`config.mk`:
```
export PLATFORM = ihp-sg13g2
export DESIGN_NAME = seq_muldiv32_flat
export DESIGN_NICKNAME = d
export VERILOG_FILES = /design/src/rtl/seq_muldiv32_pkg.sv /design/src/rtl/seq_muldiv32_if.sv /design/src/rtl/seq_muldiv32_addsub33.sv /design/src/rtl/seq_muldiv32.sv /design/src/flat_wrapper.sv
export SDC_FILE = /design/constraint.sdc
export NUM_CORES = 1
export LEC_CHECK = 0
export ABC_AREA = 1
export BUFFER_PORTS_ARGS = -buffer_cell sg13g2_buf_2
export CORE_ASPECT_RATIO = 0.8
export CORE_UTILIZATION = 52
export CTS_BUF_LIST = sg13g2_buf_2
export DETAILED_ROUTE_END_ITERATION = 8
export PLACE_DENSITY = 0.73
export SLEW_MARGIN = 10
export SYNTH_ARGS = -nofsm -noshare
export SYNTH_HDL_FRONTEND = slang
export SYNTH_HIERARCHICAL = 1
export SYNTH_SLANG_ARGS = --single-unit
```
`constraint.sdc`:
```
create_clock -name clk -period 5.2 [get_ports clk]
set_clock_uncertainty 0.05 [all_clocks]
set_input_delay 1.04 -clock clk [delete_from_list [all_inputs] [get_ports clk]]
set_output_delay 1.04 -clock clk [all_outputs]
set_load 0.02 [all_outputs]
```
`src/rtl/seq_muldiv32_pkg.sv`:
```
// Shared definitions for the sequential multiply/divide unit: operation
// encodings, FSM state type and iteration sizing.
// Ports: none (package only).
package seq_muldiv32_pkg;

  // Operand width and number of shift/add-sub iterations per operation.
  localparam int MD_WIDTH = 32;
  localparam int MD_ITER  = 32;

  // Iteration counter width; holds 0..MD_ITER-1.
  localparam int CNT_W = $clog2(MD_ITER);

  // Operation select encodings, sampled from op together with start.
  localparam logic OP_MUL = 1'b0;
  localparam logic OP_DIV = 1'b1;

  typedef enum logic [1:0] {
    S_IDLE = 2'd0,
    S_RUN  = 2'd1,
    S_DONE = 2'd2
  } state_t;

endpackage

```
`src/rtl/seq_muldiv32_if.sv`:
```
// Request/result bundle between the execute stage and seq_muldiv32.
// Ports: start/op/a/b from the requester; busy/done/hi/lo/dz back to it.
// The master modport is the requester side, slave is the unit itself.
interface seq_muldiv32_if;

  logic        start;
  logic        op;
  logic [31:0] a;
  logic [31:0] b;
  logic        busy;
  logic        done;
  logic [31:0] hi;
  logic [31:0] lo;
  logic        dz;

  modport master (
    output start, op, a, b,
    input  busy, done, hi, lo, dz
  );

  modport slave (
    input  start, op, a, b,
    output busy, done, hi, lo, dz
  );

endinterface

```
`src/rtl/seq_muldiv32_addsub33.sv`:
```
// Shared 33-bit adder/subtractor used once per iteration by seq_muldiv32.
// Ports: x, y (33-bit operands), sub (1 = x - y, 0 = x + y), r (34-bit result).
// Purely combinational; r[33] is the carry on add and the borrow on subtract.
module addsub33 (
  input  logic [32:0] x,
  input  logic [32:0] y,
  input  logic        sub,
  output logic [33:0] r
);

  // Zero-extending both sides to 34 bits makes r[33] set exactly when the
  // add carries out or the subtract underflows (x < y).
  always_comb begin
    if (sub) begin
      r = {1'b0, x} - {1'b0, y};
    end else begin
      r = {1'b0, x} + {1'b0, y};
    end
  end

endmodule

```
`src/rtl/seq_muldiv32.sv`:
```
// Multi-cycle unsigned 32x32 multiply (shift-add) and 32/32 divide (restoring)
// sharing one 33-bit add/sub over 32 iterations. Latency: 33 cycles from the
// accept edge to done, 1 cycle for divide-by-zero. Flow control: start is only
// taken in IDLE or DONE; start while busy is dropped, not queued.
// Ports: clk, rst (async active-high), bus (slave side: start/op/a/b in,
// busy/done/hi/lo/dz out).
module seq_muldiv32
  import seq_muldiv32_pkg::*;
#(
  parameter int WIDTH = MD_WIDTH,
  parameter int ITER  = MD_ITER
) (
  input  logic          clk,
  input  logic          rst,
  seq_muldiv32_if.slave bus
);

  state_t state, state_nxt;

  logic [CNT_W-1:0] cnt;
  logic             op_q;
  // Holds the multiplicand for MUL and the divisor for DIV; hi/lo carry the
  // other operand and the evolving partial result.
  logic [WIDTH-1:0] opnd_q;
  logic [WIDTH-1:0] hi_q;
  logic [WIDTH-1:0] lo_q;
  logic             dz_q;

  logic accept;
  logic div_zero;
  logic last_iter;

  logic [32:0] as_x;
  logic [32:0] as_y;
  logic        as_sub;
  logic [33:0] as_r;

  logic [WIDTH-1:0] hi_nxt;
  logic [WIDTH-1:0] lo_nxt;

  assign accept    = bus.start && (state != S_RUN);
  assign div_zero  = (bus.op == OP_DIV) && (bus.b == '0);
  assign last_iter = (cnt == CNT_W'(ITER - 1));

  // ---------------------------------------------------------------------------
  // Control FSM
  // ---------------------------------------------------------------------------
  always_ff @(posedge clk or posedge rst) begin
    if (rst) begin
      state <= S_IDLE;
    end else begin
      state <= state_nxt;
    end
  end

  always_comb begin
    state_nxt = state;
    case (state)
      S_IDLE: begin
        if (accept) begin
          state_nxt = div_zero ? S_DONE : S_RUN;
        end
      end
      S_RUN: begin
        if (last_iter) begin
          state_nxt = S_DONE;
        end
      end
      S_DONE: begin
        // A start in the done cycle chains straight into the next operation.
        if (accept) begin
          state_nxt = div_zero ? S_DONE : S_RUN;
        end else begin
          state_nxt = S_IDLE;
        end
      end
      default: begin
        state_nxt = S_IDLE;
      end
    endcase
  end

  // ---------------------------------------------------------------------------
  // Shared add/sub: MUL always adds, DIV always subtracts.
  // ---------------------------------------------------------------------------
  always_comb begin
    as_sub = (op_q == OP_DIV);
    if (op_q == OP_DIV) begin
      // Trial subtract of the divisor from the partial remainder with the
      // next dividend bit shifted in.
      as_x = {hi_q, lo_q[WIDTH-1]};
      as_y = {1'b0, opnd_q};
    end else begin
      // Add the multiplicand when the current multiplier bit is set.
      as_x = {1'b0, hi_q};
      as_y = lo_q[0] ? {1'b0, opnd_q} : '0;
    end
  end

  addsub33 u_addsub (
    .x   (as_x),
    .y   (as_y),
    .sub (as_sub),
    .r   (as_r)
  );

  // Next hi/lo for one iteration.
  always_comb begin
    hi_nxt = hi_q;
    lo_nxt = lo_q;
    if (op_q == OP_DIV) begin
      if (!as_r[33]) begin
        // No borrow: keep the difference, quotient bit is 1. The remainder is
        // below the divisor, so bit 32 of the difference is always zero.
        hi_nxt = as_r[31:0];
        lo_nxt = {lo_q[WIDTH-2:0], 1'b1};
      end else begin
        // Borrow: restore by just shifting, quotient bit is 0.
        hi_nxt = {hi_q[WIDTH-2:0], lo_q[WIDTH-1]};
        lo_nxt = {lo_q[WIDTH-2:0], 1'b0};
      end
    end else begin
      // {hi,lo} <= {sum[32:0], lo[31:1]}: the consumed multiplier bit drops
      // out of lo while the sum's LSB becomes a finished product bit.
      hi_nxt = as_r[32:1];
      lo_nxt = {as_r[0], lo_q[WIDTH-1:1]};
    end
  end

  // ---------------------------------------------------------------------------
  // Operand, result and counter registers
  // ---------------------------------------------------------------------------
  always_ff @(posedge clk or posedge rst) begin
    if (rst) begin
      cnt    <= '0;
      op_q   <= OP_MUL;
      opnd_q <= '0;
      hi_q   <= '0;
      lo_q   <= '0;
      dz_q   <= 1'b0;
    end else if (accept) begin
      cnt  <= '0;
      op_q <= bus.op;
      dz_q <= div_zero;
      if (div_zero) begin
        // Divide-by-zero bypasses the iterations entirely.
        opnd_q <= bus.b;
        hi_q   <= bus.a;
        lo_q   <= '1;
      end else if (bus.op == OP_DIV) begin
        opnd_q <= bus.b;
        hi_q   <= '0;
        lo_q   <= bus.a;
      end else begin
        opnd_q <= bus.a;
        hi_q   <= '0;
        lo_q   <= bus.b;
      end
    end else if (state == S_RUN) begin
      cnt  <= cnt + 1'b1;
      hi_q <= hi_nxt;
      lo_q <= lo_nxt;
    end
  end

  assign bus.busy = (state == S_RUN);
  assign bus.done = (state == S_DONE);
  assign bus.hi   = hi_q;
  assign bus.lo   = lo_q;
  assign bus.dz   = dz_q;

endmodule

```
`src/flat_wrapper.sv`:
```
// flat-port wrapper written by rule: the top's interface ports become plain ports
module seq_muldiv32_flat import seq_muldiv32_pkg::*;
#(
  parameter int WIDTH = MD_WIDTH,
  parameter int ITER  = MD_ITER
)
  (clk, rst, bus_start, bus_op, bus_a, bus_b, bus_busy, bus_done, bus_hi, bus_lo, bus_dz);
  seq_muldiv32_if bus_i ();
  input  logic clk;
  input  logic rst;
  input wire logic [$bits(bus_i.start)-1:0] bus_start;
  input wire logic [$bits(bus_i.op)-1:0] bus_op;
  input wire logic [$bits(bus_i.a)-1:0] bus_a;
  input wire logic [$bits(bus_i.b)-1:0] bus_b;
  output wire logic [$bits(bus_i.busy)-1:0] bus_busy;
  output wire logic [$bits(bus_i.done)-1:0] bus_done;
  output wire logic [$bits(bus_i.hi)-1:0] bus_hi;
  output wire logic [$bits(bus_i.lo)-1:0] bus_lo;
  output wire logic [$bits(bus_i.dz)-1:0] bus_dz;
  assign bus_i.start = bus_start;
  assign bus_i.op = bus_op;
  assign bus_i.a = bus_a;
  assign bus_i.b = bus_b;
  assign bus_busy = bus_i.busy;
  assign bus_done = bus_i.done;
  assign bus_hi = bus_i.hi;
  assign bus_lo = bus_i.lo;
  assign bus_dz = bus_i.dz;
  seq_muldiv32 #(.WIDTH(WIDTH), .ITER(ITER)) u_core (.clk(clk), .rst(rst), .bus(bus_i));
endmodule
```
* Word level (Yosys, flattened, before mapping)
Index checks and enable logic that the tools add are counted.
Operators by class: $add $sub $neg 3, $mul 0, divide/modulo/power cells 0, $lt $le $gt $ge 0, eq/ne operators 6, shifts and indexed selects 0, multiplexer cells 24, bitwise logic cells 0, reductions and logical operators 6
Operators by type and width (count):
- 32-bit 2-to-1 mux | 13
- 33-bit 2-to-1 mux | 2
- 33-bit by 33-bit adder with 34-bit output | 1
- 34-bit 2-to-1 mux | 1
- 33-bit by 33-bit subtractor with 34-bit output | 1
- 32-bit zero test | 1
- 5-bit 2-to-1 mux | 2
- 2-bit 2-to-1 mux | 4
- 2-bit by 1-bit inequality test with 1-bit output (second input constant) | 3
- 2-bit one-hot mux with 3 select lines | 1
- 5-bit by 1-bit adder with 5-bit output (second input constant) | 1
- 5-bit == test (second input constant) | 1
- 2-bit by 1-bit == test with 1-bit output (second input constant) | 1
- 2-bit == test (second input constant) | 1
- 1-bit logical AND | 2
- 2-bit zero test | 1
- 2-bit AND reduction | 1
- 2-bit nonzero test | 1
- 1-bit 2-to-1 mux | 1
Storage, ports and cells: register bits after elaboration 105, bits in latches 0, bits in writable memories 0, bits in read-only memories 0, input bits 68, output and inout bits 67, memories 0

* Longest topological paths before layout
Gate-level depths: netlist (run 1).
word-level depth 8, gate-level depth with buffers 51

* Cells and area by module
Netlist (run 1), hierarchy kept.
By module, submodules not included:
- seq_muldiv32 | times used 1, cells each 1013, area an instance 13052.8 sq um, sequential area each 5143.8 sq um
- addsub33 | times used 1, cells each 402, area an instance 3652.3 sq um, sequential area each 0.0 sq um

* Worst setup path after synthesis (run 1)
No wires, ideal clock.
kind register to register, start point reg u_core.op_q (netlist: u_core/as_sub), end point reg u_core.hi_q[10] (netlist: u_core/bus.hi[10]), setup time 0.125 ns, arrival time 4.007 ns, data required time 5.025 ns, path slack 1.018 ns, stages on the path, launching flop included 42, buffers on the path 5, clock period less this slack 4.182 ns, path through dfrbpq_1 > buf_2 > buf_1 > nor2_1 > buf_1 > nor2_1 > nor2_2 > nand3_1 > nor2_2 > inv_2 > nor3_2 > inv_2 > nor2_2 > nand3_1 > nor2_2 > nand4_1 > nor2_2 > nand3_1 > [6 not listed] > o21ai_1 > xnor2_1 > inv_2 > nor2_2 > nand2b_2 > nor2_2 > nand2_2 > nand2_2 > nand2_2 > nand2_2 > nand2_2 > nand2_2 > xnor2_1 > buf_1 > buf_1 > mux2_1 > a221oi_1 > a21oi_2
On the way: word-level cells in the longest chain between the ends 7
Ends and longest elaborated chain:
- start: declaration | RTL line seq_muldiv32.sv:21 | logic op_q;
- start signal: assignment | RTL line seq_muldiv32.sv:143 | op_q <= bus.op;
- 33-bit 2-to-1 mux * | RTL line seq_muldiv32.sv:88 | if (op_q == OP_DIV) begin
- via u_core.as_y[0] | RTL line seq_muldiv32.sv:34 | logic [32:0] as_y;
- 33-bit by 33-bit adder with 34-bit output / 33-bit by 33-bit subtractor with 34-bit output (equally long branches) | RTL line seq_muldiv32_addsub33.sv:17, seq_muldiv32_addsub33.sv:15
- 34-bit 2-to-1 mux * | RTL line seq_muldiv32_addsub33.sv:14 | if (sub) begin
- via u_core.as_r[33] | RTL line seq_muldiv32.sv:36 | logic [33:0] as_r;
- 32-bit 2-to-1 mux * | RTL line seq_muldiv32.sv:112 | if (!as_r[33]) begin
- 32-bit 2-to-1 mux * | RTL line seq_muldiv32.sv:111 | if (op_q == OP_DIV) begin
- 32-bit 2-to-1 mux * | RTL line seq_muldiv32.sv:159 | end else if (state == S_RUN) begin
- 32-bit 2-to-1 mux * | RTL line seq_muldiv32.sv:141 | end else if (accept) begin
- end signal: assignment | RTL line seq_muldiv32.sv:148 | hi_q <= bus.a;
- end signal: assignment | RTL line seq_muldiv32.sv:161 | hi_q <= hi_nxt;
- end: declaration | RTL line seq_muldiv32.sv:25 | logic [WIDTH-1:0] hi_q;
The timed path passes the listed nets; every way through them passes the cells marked *. The select of a mux whose other input is x is not followed. A chain may end at the register's enable or synchronous reset.

* Worst setup path in the final report (run 1)
start point reg u_core.op_q (netlist: u_core/as_sub), end point reg u_core.hi_q[5] (netlist: u_core/bus.hi[5])
Same word-level chain as after synthesis.

==> PnR_summary.wiki, run 1 <==
{| class="wikitable"
! Metric !! Value
|-
| Outcome || complete, but fails checks
|-
| Violations in the final reports || fanout limit
|-
| Synthesized flop and latch total || 105
|-
| Combinational family with the most area after synthesis || simple AND/OR/NAND/NOR gates
|-
| Post-synthesis compound-gate area fraction || 0.208
|-
| Max-fanout violation count || 1
|-
| Fin. Hold Viols || 0
|-
| Xor and xnor area share after synthesis || 0.0539
|-
| Number of violations of the max-capacitance limit || 0
|-
| Metal4 routed wirelength || 1.14 mm
|-
| Clock tree root driver cell || buf_2
|-
| Path depth of the worst reg2reg path || 40
|-
| Largest net degree at the start of global routing || 17
|-
| Cell taking the most area after synthesis || dfrbpq_1
|-
| Ratio of final minimum period to clock period || 0.885
|-
| FF-to-FF setup slack || 600 ps
|-
| Final global-route overflow total || 0
|-
| Iter 0 DRT Violations || 562
|-
| Area fraction in and, or, nand and nor cells after synthesis || 0.288
|-
| Buffer depth of the longest clock path || 2
|-
| Post-CTS setup-driven buffer insertion count || 0
|-
| Synth warn || 5
|-
| Cell types with the largest area share after synthesis || dfrbpq_1 (31%), o21ai_1 (12%), nand2_1 (12%), nor2_1 (8.0%), inv_1 (6.1%)
|-
| Depth of the CTS H-tree || 4
|-
| Cts bufs inserted || 17
|-
| Vias in the first global route || 9410
|-
| Placeable core region || 0.0317 sq mm
|-
| Critical path startpoint || u_core/as_sub
|-
| Number of rows created at floorplan || 42
|-
| Count of cell types in the netlist || 35
|-
| Total negative slack for setup checks || 0 ps
|-
| WL Metal2 || 18.3 mm
|-
| Normalized max-slew margin || 0.816
|-
| Total number of vias || 9395
|-
| Most repeated library cell on the critical path || nand2_2
|-
| Crit. End Element || flip-flop
|-
| Largest stage delay, worst path || around 370 ps
|-
| Critical R2R Capture || u_core/bus.hi[5]
|-
| WL final || ~38 mm
|-
| Critical path type || flip-flop to flip-flop
|-
| Global-route wire length before repair || 59.6 mm
|-
| Slowest cell on the critical path || xnor2_1
|-
| Count of mapped cells out of synthesis || between 1k and 1.5k
|-
| Clock edge transition at the registers on the reported setup and hold paths || approximately 90 ps
|-
| Mux share of post-synthesis cell area || 0.0337
|-
| Portion of synthesized cell area occupied by the leading cell type || 0.308
|-
| Max Freq || 217 MHz
|-
| Pins over their slew limit || 0
|-
| Cell area after technology mapping || 0.0167 sq mm
|-
| TritonCTS clock tree || built
|-
| Detailed-routing iteration count for the pre-antenna-repair pass || 4
|-
| Antenna violations before repair || 0
|-
| Clock insertion delay at the later pin of the skew report || about 380 ps
|-
| Beginning of the worst register-to-register path || u_core/as_sub
|-
| Initial cell density of the core || 0.527
|-
| Sink Count || 105
|-
| Total routing usage reported by global routing || 0.110
|-
| Vert. Die Dim || around 200 um
|-
| Count of hold-fix buffers inserted at cts || 0
|-
| Number of design rule violations left after detail routing || 0
|-
| Startpoint kind of the worst setup timing path || flip-flop
|-
| Data arrival time at the worst-slack endpoint || a little under 5000 ps
|-
| Final critical path time including I/O delays and setup || 4600 ps
|-
| Total inserted antenna cells || 0
|-
| Global placement routability congestion || between 0.5 and 0.6
|-
| Mean Syn Cell Area || 11.8 sq um
|-
| Number of vias per cell after detailed routing || between 5 and 6
|-
| Detailed-route wire length per cell || 23.5 um
|-
| Chip width || 235 um
|-
| Layout area overhead || 9.59%
|-
| DPL Wire Length || 32.1 mm
|-
| Post-synthesis sequential area ratio || 0.308
|-
| Slew @ Worst Pin || around 460 ps
|-
| Floorplan die area || 0.0460 sq mm
|-
| Proportion of layout cells with a drive suffix above 1 || 0.169
|-
| Critical Path RT || approximately 5400 ps
|-
| Unrepaired setup endpoints after global routing || false
|-
| Type of the worst min-delay path || flip-flop to flip-flop
|-
| Detailed-routed wire length on Metal3 || 18.7 mm
|-
| I/O pin cnt || ~140
|-
| Worst setup path endpoint || u_core/bus.hi[5]
|-
| # nets final || 1682
|-
| Post-CTS resize count || 0
|-
| Buffers added on ports || 134
|-
| Tap cell count || 0
|-
| Final setup vio count || 0
|-
| Count of antenna-violating nets left after detailed routing || 0
|-
| Critical path peak fanout || 8
|}
-- Yosys cell counts, drive strengths merged --
master / number
a21oi: 83
nor2: 204
inv: 197
a22oi: 1
tielo: 1
a21o: 3
nor3: 6
nor4: 3
a221oi: 33
dfrbpq: 105
xor2: 17
buf: 76
o21ai: 224
nor2b: 14
nand3: 23
and2: 6
nand2b: 12
nand4: 1
nand2: 323
xnor2: 45
mux2: 31
or2: 7
-- cell usage in the layout, fill, tap and decap left out, drive strengths merged --
cell | Yosys | final
nand2 | 323 | 323
buf | 76 | 272
o21ai | 224 | 224
inv | 197 | 204
nor2 | 204 | 204
dfrbpq | 105 | 105
a21oi | 83 | 83
xnor2 | 45 | 45
a221oi | 33 | 33
mux2 | 31 | 31
nand3 | 23 | 23
xor2 | 17 | 17
nor2b | 14 | 14
nand2b | 12 | 12
or2 | 7 | 7
and2 | 6 | 6
nor3 | 6 | 6
a21o | 3 | 3
nor4 | 3 | 3
tielo | 1 | 2
nand4 | 1 | 1
a22oi | 1 | 1
-- flip-flops by register name, summed over array words and instances (netlist names) --
name,count
u_core/bus.hi,32
u_core/bus.lo,32
u_core/opnd_q,32
u_core/cnt,5
u_core/state,2
u_core/as_sub,1
u_core/bus.dz,1
-- how the worst min path moves through the flow --
stage | start | end | slack (ps) | cells after the start
2_1_floorplan | u_core/cnt[3] | u_core/cnt[3] | 210 | 1
3_3_place_gp | u_core/cnt[3] | u_core/cnt[3] | 220 | 1
3_5_place_dp | u_core/cnt[2] | u_core/cnt[2] | 230 | 2
4_1_cts | u_core/cnt[2] | u_core/cnt[2] | 250 | 2
5_1_grt | u_core/cnt[3] | u_core/cnt[3] | 270 | 1
6_report | u_core/cnt[2] | u_core/cnt[2] | 250 | 2
-- cells by family after synthesis --
kind of cell	count (synthesis)
mux	31
xor+xnor	62
flops	105
compound gates	344
simple gates	599
other cells	1
buf+inv	273
-- cell type report --
| cell class | instances | area [sq um] |
|---|---|---|
| Clock inverter | 7 | 38.1 |
| Timing Repair Buffer | 255 | 2100 |
| Inverter | 197 | 1110 |
| Multi-Input combinational cell | 1036 | 9750 |
| Tie cell | 2 | 14.5 |
| Fill cell | 1890 | 13400 |
| Clock buffer | 17 | 154 |
| Sequential cell | 105 | 5140 |
-- critical path, delay by kind of cell (launching register included) --
| kind | cells | cell delay, ps |
|---|---|---|
| AOI/OAI and AO/OA | 3 | 360 |
| xor gates and xnor gates | 2 | 510 |
| buffers and inverters | 7 | 770 |
| DFF | 1 | 260 |
| muxes | 1 | 220 |
| and+or+nand+nor | 27 | 2330 |
-- metal layers --
layer   GRT usage  vias to the layer above  part of all wire
Metal5          0                        -           0.00016
Metal4   0.000373                        2             0.030
Metal3      0.198                      214              0.49
Metal2      0.243                     4198              0.48
Metal1          -                     4981                 -
-- through the flow --
| stage | instance area [sq um] | hold WS [ps] | cells | setup WS, ps | utilization |
|---|---|---|---|---|---|
| final | 18300 | 250 | 1619 | 598 | 0.577 |
| after global routing | 18300 | 268 | 1619 | 137 | 0.577 |
| after detailed placement | 18100 | 226 | 1595 | 667 | 0.571 |
| after global placement | 18100 | 217 | 1595 | 814 | 0.571 |
| after floorplan | 16700 | 207 | 1416 | 1020 | - |
| after CTS | 18300 | 249 | 1619 | 618 | 0.577 |
Power of run 1 is left out: the tool's default activity adds up to more than one toggle a clock period on the data nets, which glitch-free logic cannot reach.
==> run 2, diff against run 1 <==
- CORE_UTILIZATION: 52 -> 40
- PLACE_DENSITY: 0.73 -> unset
- SETUP_SLACK_MARGIN: unset -> 0.15
- SLEW_MARGIN: 10 -> 5
==> run 2 against run 1 <==
  * Worst setup slack improved by 54 ps
  * Wire length increased by 10%
  * Critical path type unchanged
  * Largest cell class unchanged
  * Critical path depth decreased by 1
  * The run still ends with fanout limit unresolved
  * Sequential cell count unchanged
  * Highest routed layer unchanged
==> PnR_summary.wiki, run 2 (same netlist as run 1, synthesis figures left out) <==
{| class="wikitable"
! Metric !! Value
|-
| Outcome || complete, but fails checks
|-
| Violations in the final reports || fanout limit
|-
| Proportion of layout cells with a drive suffix above 1 || 0.171
|-
| Final standard cell count with taps included and fillers excluded || 1617
|-
| DPL Wire Length || between 30 and 40 mm
|-
| Cts bufs inserted || 17
|-
| Type of the worst min-delay path || flip-flop to flip-flop
|-
| Chip width || between 200 and 300 um
|-
| Largest net degree at the start of global routing || 17
|-
| Total inserted antenna cells || 0
|-
| FF-to-FF setup slack || 650 ps
|-
| Pins over their slew limit || 0
|-
| Global-route wire length before repair || about 64 mm
|-
| Placeable core region || 0.0405 sq mm
|-
| Slew @ Worst Pin || about 370 ps
|-
| Count of antenna-violating nets left after detailed routing || 0
|-
| Critical Path RT || 5420 ps
|-
| Antenna violations before repair || 0
|-
| Vert. Die Dim || 218 um
|-
| TritonCTS clock tree || built
|-
| Placement Cell Area || 0.0181 sq mm
|-
| Final global-route overflow total || 0
|-
| Fin. Hold Viols || 0
|-
| Buffer depth of the longest clock path || 2
|-
| Sink Count || between 100 and 150
|-
| Fillers || roughly 2.7k
|-
| Unrepaired setup endpoints after global routing || false
|-
| Initial cell density of the core || 0.412
|-
| Final setup vio count || 0
|-
| Max-fanout violation count || 1
|-
| Startpoint kind of the worst setup timing path || flip-flop
|-
| Most repeated library cell on the critical path || nand2_2
|-
| Total instance count after detailed placement || 1592
|-
| Vias in the first global route || 9499
|-
| Total number of vias || 9422
|-
| Iter 0 DRT Violations || 574
|-
| Final critical path time including I/O delays and setup || approximately 4500 ps
|-
| Critical path startpoint || u_core/bus.lo[0]
|-
| Number of design rule violations left after detail routing || 0
|-
| WL final || 41.9 mm
|-
| I/O pin cnt || 135
|-
| Total negative slack for setup checks || 0 ps
|-
| Global placement routability congestion || 0.536
|-
| Number of violations of the max-capacitance limit || 0
|-
| Final Util || 0.452
|-
| # nets final || 1680
|-
| Buffers added on ports || 134
|-
| Clock edge transition at the registers on the reported setup and hold paths || 100 ps
|-
| Slowest cell on the critical path || buf_1
|-
| Critical path type || flip-flop to flip-flop
|-
| Detailed-route wire length per cell || 25.9 um
|-
| Clock insertion delay at the later pin of the skew report || 370 ps
|-
| Leading cell type in the layout, fill and taps excluded || nand2_1
|-
| Ratio of final minimum period to clock period || 0.875
|-
| Worst setup path endpoint || u_core/bus.hi[6]
|-
| Post-CTS resize count || 0
|-
| Number of vias per cell after detailed routing || 5.83
|-
| Crit. End Element || flip-flop
|-
| Detailed-routing iteration count for the pre-antenna-repair pass || 5
|-
| Number of rows created at floorplan || 47
|-
| Tap cell count || 0
|-
| Clock tree root driver cell || buf_2
|-
| Critical path peak fanout || 8
|-
| Final Cell Area || approximately 0.018 sq mm
|-
| Floorplan die area || 0.0574 sq mm
|-
| Depth of the CTS H-tree || 4
|-
| Normalized max-slew margin || 0.852
|-
| Beginning of the worst register-to-register path || u_core/bus.lo[0]
|-
| Data arrival time at the worst-slack endpoint || approximately 4800 ps
|-
| Total routing usage reported by global routing || 0.0961
|-
| Critical R2R Capture || u_core/bus.hi[6]
|-
| Path depth of the worst reg2reg path || 39
|-
| Max Freq || 220 MHz
|-
| Layout area overhead || 9.71%
|-
| Top library cells by usage in the layout, fill and taps aside || nand2_1 (270), o21ai_1 (224), inv_1 (194), nor2_1 (185), buf_2 (153)
|-
| Largest stage delay, worst path || 240 ps
|}
-- run 2: changes by cell type in the layout (fill, tap and decap cells not counted), sizes merged --
cell | previous run | this run
buf | 272 | 270
-- run 2: per-stage QoR --
step	hold WS, ps	setup slack (ps)
3_3_place_gp	220	728
3_5_place_dp	225	506
5_1_grt	270	227
4_1_cts	251	480
6_report	249	652
2_1_floorplan	207	1020
-- run 2: worst max-delay path: cells and delay by family (launching register included) --
| family | cells | cell delay (ps) |
|---|---|---|
| AOI/OAI and AO/OA | 5 | 700 |
| xor gates and xnor gates | 2 | 230 |
| buffers and inverters | 6 | 710 |
| DFF | 1 | 230 |
| muxes | 1 | 220 |
| and+or+nand+nor | 25 | 2290 |
-- run 2: layout make-up --
type | count | area, sq um | area share
clock buffers | 17 | 154 | 0.00841
clock inverters | 7 | 38.1 | 0.00208
inverters | 197 | 1110 | 0.0607
multi-input cells | 1036 | 9750 | 0.532
flip-flops and latches | 105 | 5140 | 0.281
tie cells | 2 | 14.5 | 0.000792
repair buffers | 253 | 2120 | 0.115
-- run 2: how the worst min path moves through the flow --
| stage | end | start | cells after the start | slack [ps] |
|---|---|---|---|---|
| CTS | u_core/cnt[3] | u_core/cnt[3] | 1 | 250 |
| detailed placement | u_core/cnt[3] | u_core/cnt[3] | 1 | 230 |
| global route | u_core/cnt[3] | u_core/cnt[3] | 1 | 270 |
| finish | u_core/cnt[3] | u_core/cnt[3] | 1 | 250 |
| floorplan | u_core/cnt[3] | u_core/cnt[3] | 1 | 210 |
| global placement | u_core/cnt[3] | u_core/cnt[3] | 1 | 220 |
-- run 2: timing repair --
| action | CTS | global route |
|---|---|---|
| hold buffers | 0 | 0 |
| endpoints found under the setup margin | 0 | 24 |
| setup buffers | 0 | 1 |
-- run 2: routing by layer --
layer,GRT usage,wire (um)
Metal5,0.000725,188
Metal3,0.169,19900
Metal2,0.218,20500
Metal4,0.000448,1270
Power of run 2 is left out for the same reason.
==> run 3, diff against run 2 <==
- CTS_BUF_LIST: sg13g2_buf_2 -> unset
==> run 3 against run 2 <==
  * The run still ends with fanout limit unresolved
  * Clock-buffer cell count unchanged
  * Worst setup slack lost 0.92 ps
  * Critical path depth fell by 1
  * Register-to-register slack about the same
  * Maximum frequency hardly changed
  * Sequential share of layout area down 0.91 points
==> PnR_summary.wiki, run 3 (same netlist as run 1, synthesis figures left out) <==
{| class="wikitable"
! Metric !! Value
|-
| Count of hold-fix buffers inserted at cts || 0
|-
| CP Buf/Inv Count || 7
|-
| Total number of vias || approximately 9.5k
|-
| Slew @ Worst Pin || roughly 400 ps
|-
| Number of violations of the max-capacitance limit || 0
|-
| Max-fanout violation count || 1
|-
| Crit. End Element || flip-flop
|-
| Area of combinational cells with multiple inputs || between 0.009 and 0.01 sq mm
|-
| DPL Wire Length || 35.1 mm
|-
| Count of antenna-violating nets left after detailed routing || 0
|-
| Data arrival time at the worst-slack endpoint || about 4700 ps
|-
| Largest stage delay, worst path || ~260 ps
|-
| Fin. Hold Viols || 0
|-
| # nets final || 1684
|-
| Area of all sequential standard cells || 0.00514 sq mm
|-
| Largest net degree at the start of global routing || 17
|-
| Critical path peak fanout || 8
|-
| Unrepaired setup endpoints after global routing || false
|-
| Final setup vio count || 0
|-
| Proportion of layout cells with a drive suffix above 1 || 0.171
|-
| Vias in the first global route || 9521
|-
| Worst path top cell family by delay || simple AND/OR/NAND/NOR gates
|-
| Detailed-routing iteration count for the pre-antenna-repair pass || 4
|-
| I/O pin cnt || 135
|-
| Outcome || complete, but fails checks
|-
| Placement Cell Area || 0.0181 sq mm
|-
| Layout area overhead || 13.4%
|-
| Critical Path RT || between 5000 and 6000 ps
|-
| WL Metal2 || 20.3 mm
|-
| Sink Count || 105
|-
| Detailed-route wire length per cell || ~26 um
|-
| Clock tree root driver cell || buf_8
|-
| Top library cells by usage in the layout, fill and taps aside || nand2_1 (270), o21ai_1 (224), inv_1 (194), nor2_1 (185), buf_2 (138)
|-
| Cts bufs inserted || 17
|-
| Global placement routability congestion || 0.536
|-
| WL final || between 40 and 50 mm
|-
| Most repeated library cell on the critical path || nand2_2
|-
| Final critical path time including I/O delays and setup || 4550 ps
|-
| Total negative slack for setup checks || 0 ps
|-
| Initial cell density of the core || 0.412
|-
| Tap cell count || 0
|-
| Critical path depth || 38
|-
| Global-route wire length before repair || 64.5 mm
|-
| Normalized max-slew margin || 0.839
|-
| TritonCTS clock tree || built
|-
| Ratio of final minimum period to clock period || 0.875
|-
| Antenna violations before repair || 0
|-
| Max Freq || between 200 and 250 MHz
|-
| Violations in the final reports || fanout limit
|-
| Final global-route overflow total || 0
|-
| Clock edge transition at the registers on the reported setup and hold paths || around 30 ps
|-
| Placeable core region || 0.0405 sq mm
|-
| Vert. Die Dim || 218 um
|-
| Chip width || 263 um
|-
| Metal4 routed wirelength || 1.58 mm
|-
| Startpoint kind of the worst setup timing path || flip-flop
|-
| Path depth of the worst reg2reg path || 38
|-
| Type of the worst min-delay path || flip-flop to flip-flop
|-
| Leading cell type in the layout, fill and taps excluded || nand2_1
|-
| Clock insertion delay at the later pin of the skew report || 310 ps
|-
| Number of design rule violations left after detail routing || 0
|-
| Final Cell Area || 0.0189 sq mm
|-
| Pins over their slew limit || 0
|-
| Slowest cell on the critical path || buf_1
|-
| Total routing usage reported by global routing || 0.0968
|-
| Number of rows created at floorplan || between 40 and 50
|-
| Iter 0 DRT Violations || 620
|-
| FF-to-FF setup slack || 650 ps
|-
| Floorplan die area || 0.0574 sq mm
|-
| Detailed-routed wire length on Metal3 || 20.2 mm
|-
| Buffers added on ports || roughly 130
|-
| Critical path type || flip-flop to flip-flop
|-
| Buffer depth of the longest clock path || 2
|-
| Total inserted antenna cells || 0
|-
| Fillers || 2613
|-
| Number of vias per cell after detailed routing || 5.84
|-
| Number of cells on the worst hold path || 1
|-
| Depth of the CTS H-tree || 4
|}
[run 3: metrics by stage]
| stage | setup slack, ps | util | hold slack, ps | cells |
|---|---|---|---|---|
| after CTS | 498 | 0.467 | 234 | 1616 |
| after global routing | 235 | 0.468 | 251 | 1621 |
| after floorplan | 1020 | - | 207 | 1416 |
| after global placement | 728 | 0.447 | 220 | 1592 |
| final | 651 | 0.468 | 231 | 1621 |
| after detailed placement | 506 | 0.447 | 225 | 1592 |
[run 3: path summary, 6_finish.rpt]
kind,startpoint,endpoint
max in group asynchronous,rst,u_core/opnd_q[27]
max,u_core/bus.lo[0],u_core/bus.hi[6]
max reg2reg,u_core/bus.lo[0],u_core/bus.hi[6]
min reg2reg,u_core/cnt[3],u_core/cnt[3]
min in group asynchronous,rst,u_core/cnt[0]
min,u_core/cnt[3],u_core/cnt[3]
[run 3: layout make-up]
class | instances | share of cell area
Timing Repair Buffer | 257 | 0.113
Inverter | 197 | 0.0587
Clock buffer | 17 | 0.0396
Multi-Input combinational cell | 1036 | 0.515
Tie cell | 2 | 0.000766
Clock inverter | 7 | 0.00201
Sequential cell | 105 | 0.272
[run 3: per-layer routing]
| layer | global-route usage | share of wire | up-vias |
|---|---|---|---|
| Metal2 | 0.220 | 0.48 | 4230 |
| Metal4 | 0.00186 | 0.037 | 2 |
| Metal3 | 0.169 | 0.48 | 237 |
| Metal1 | - | - | 4991 |
| Metal5 | 0.000725 | 0.0019 | - |
[run 3: repair_timing]
action,CTS,global route
setup endpoints to repair,0,24
setup buffers,0,5
resized for setup,0,0
Power of run 3 is left out for the same reason.
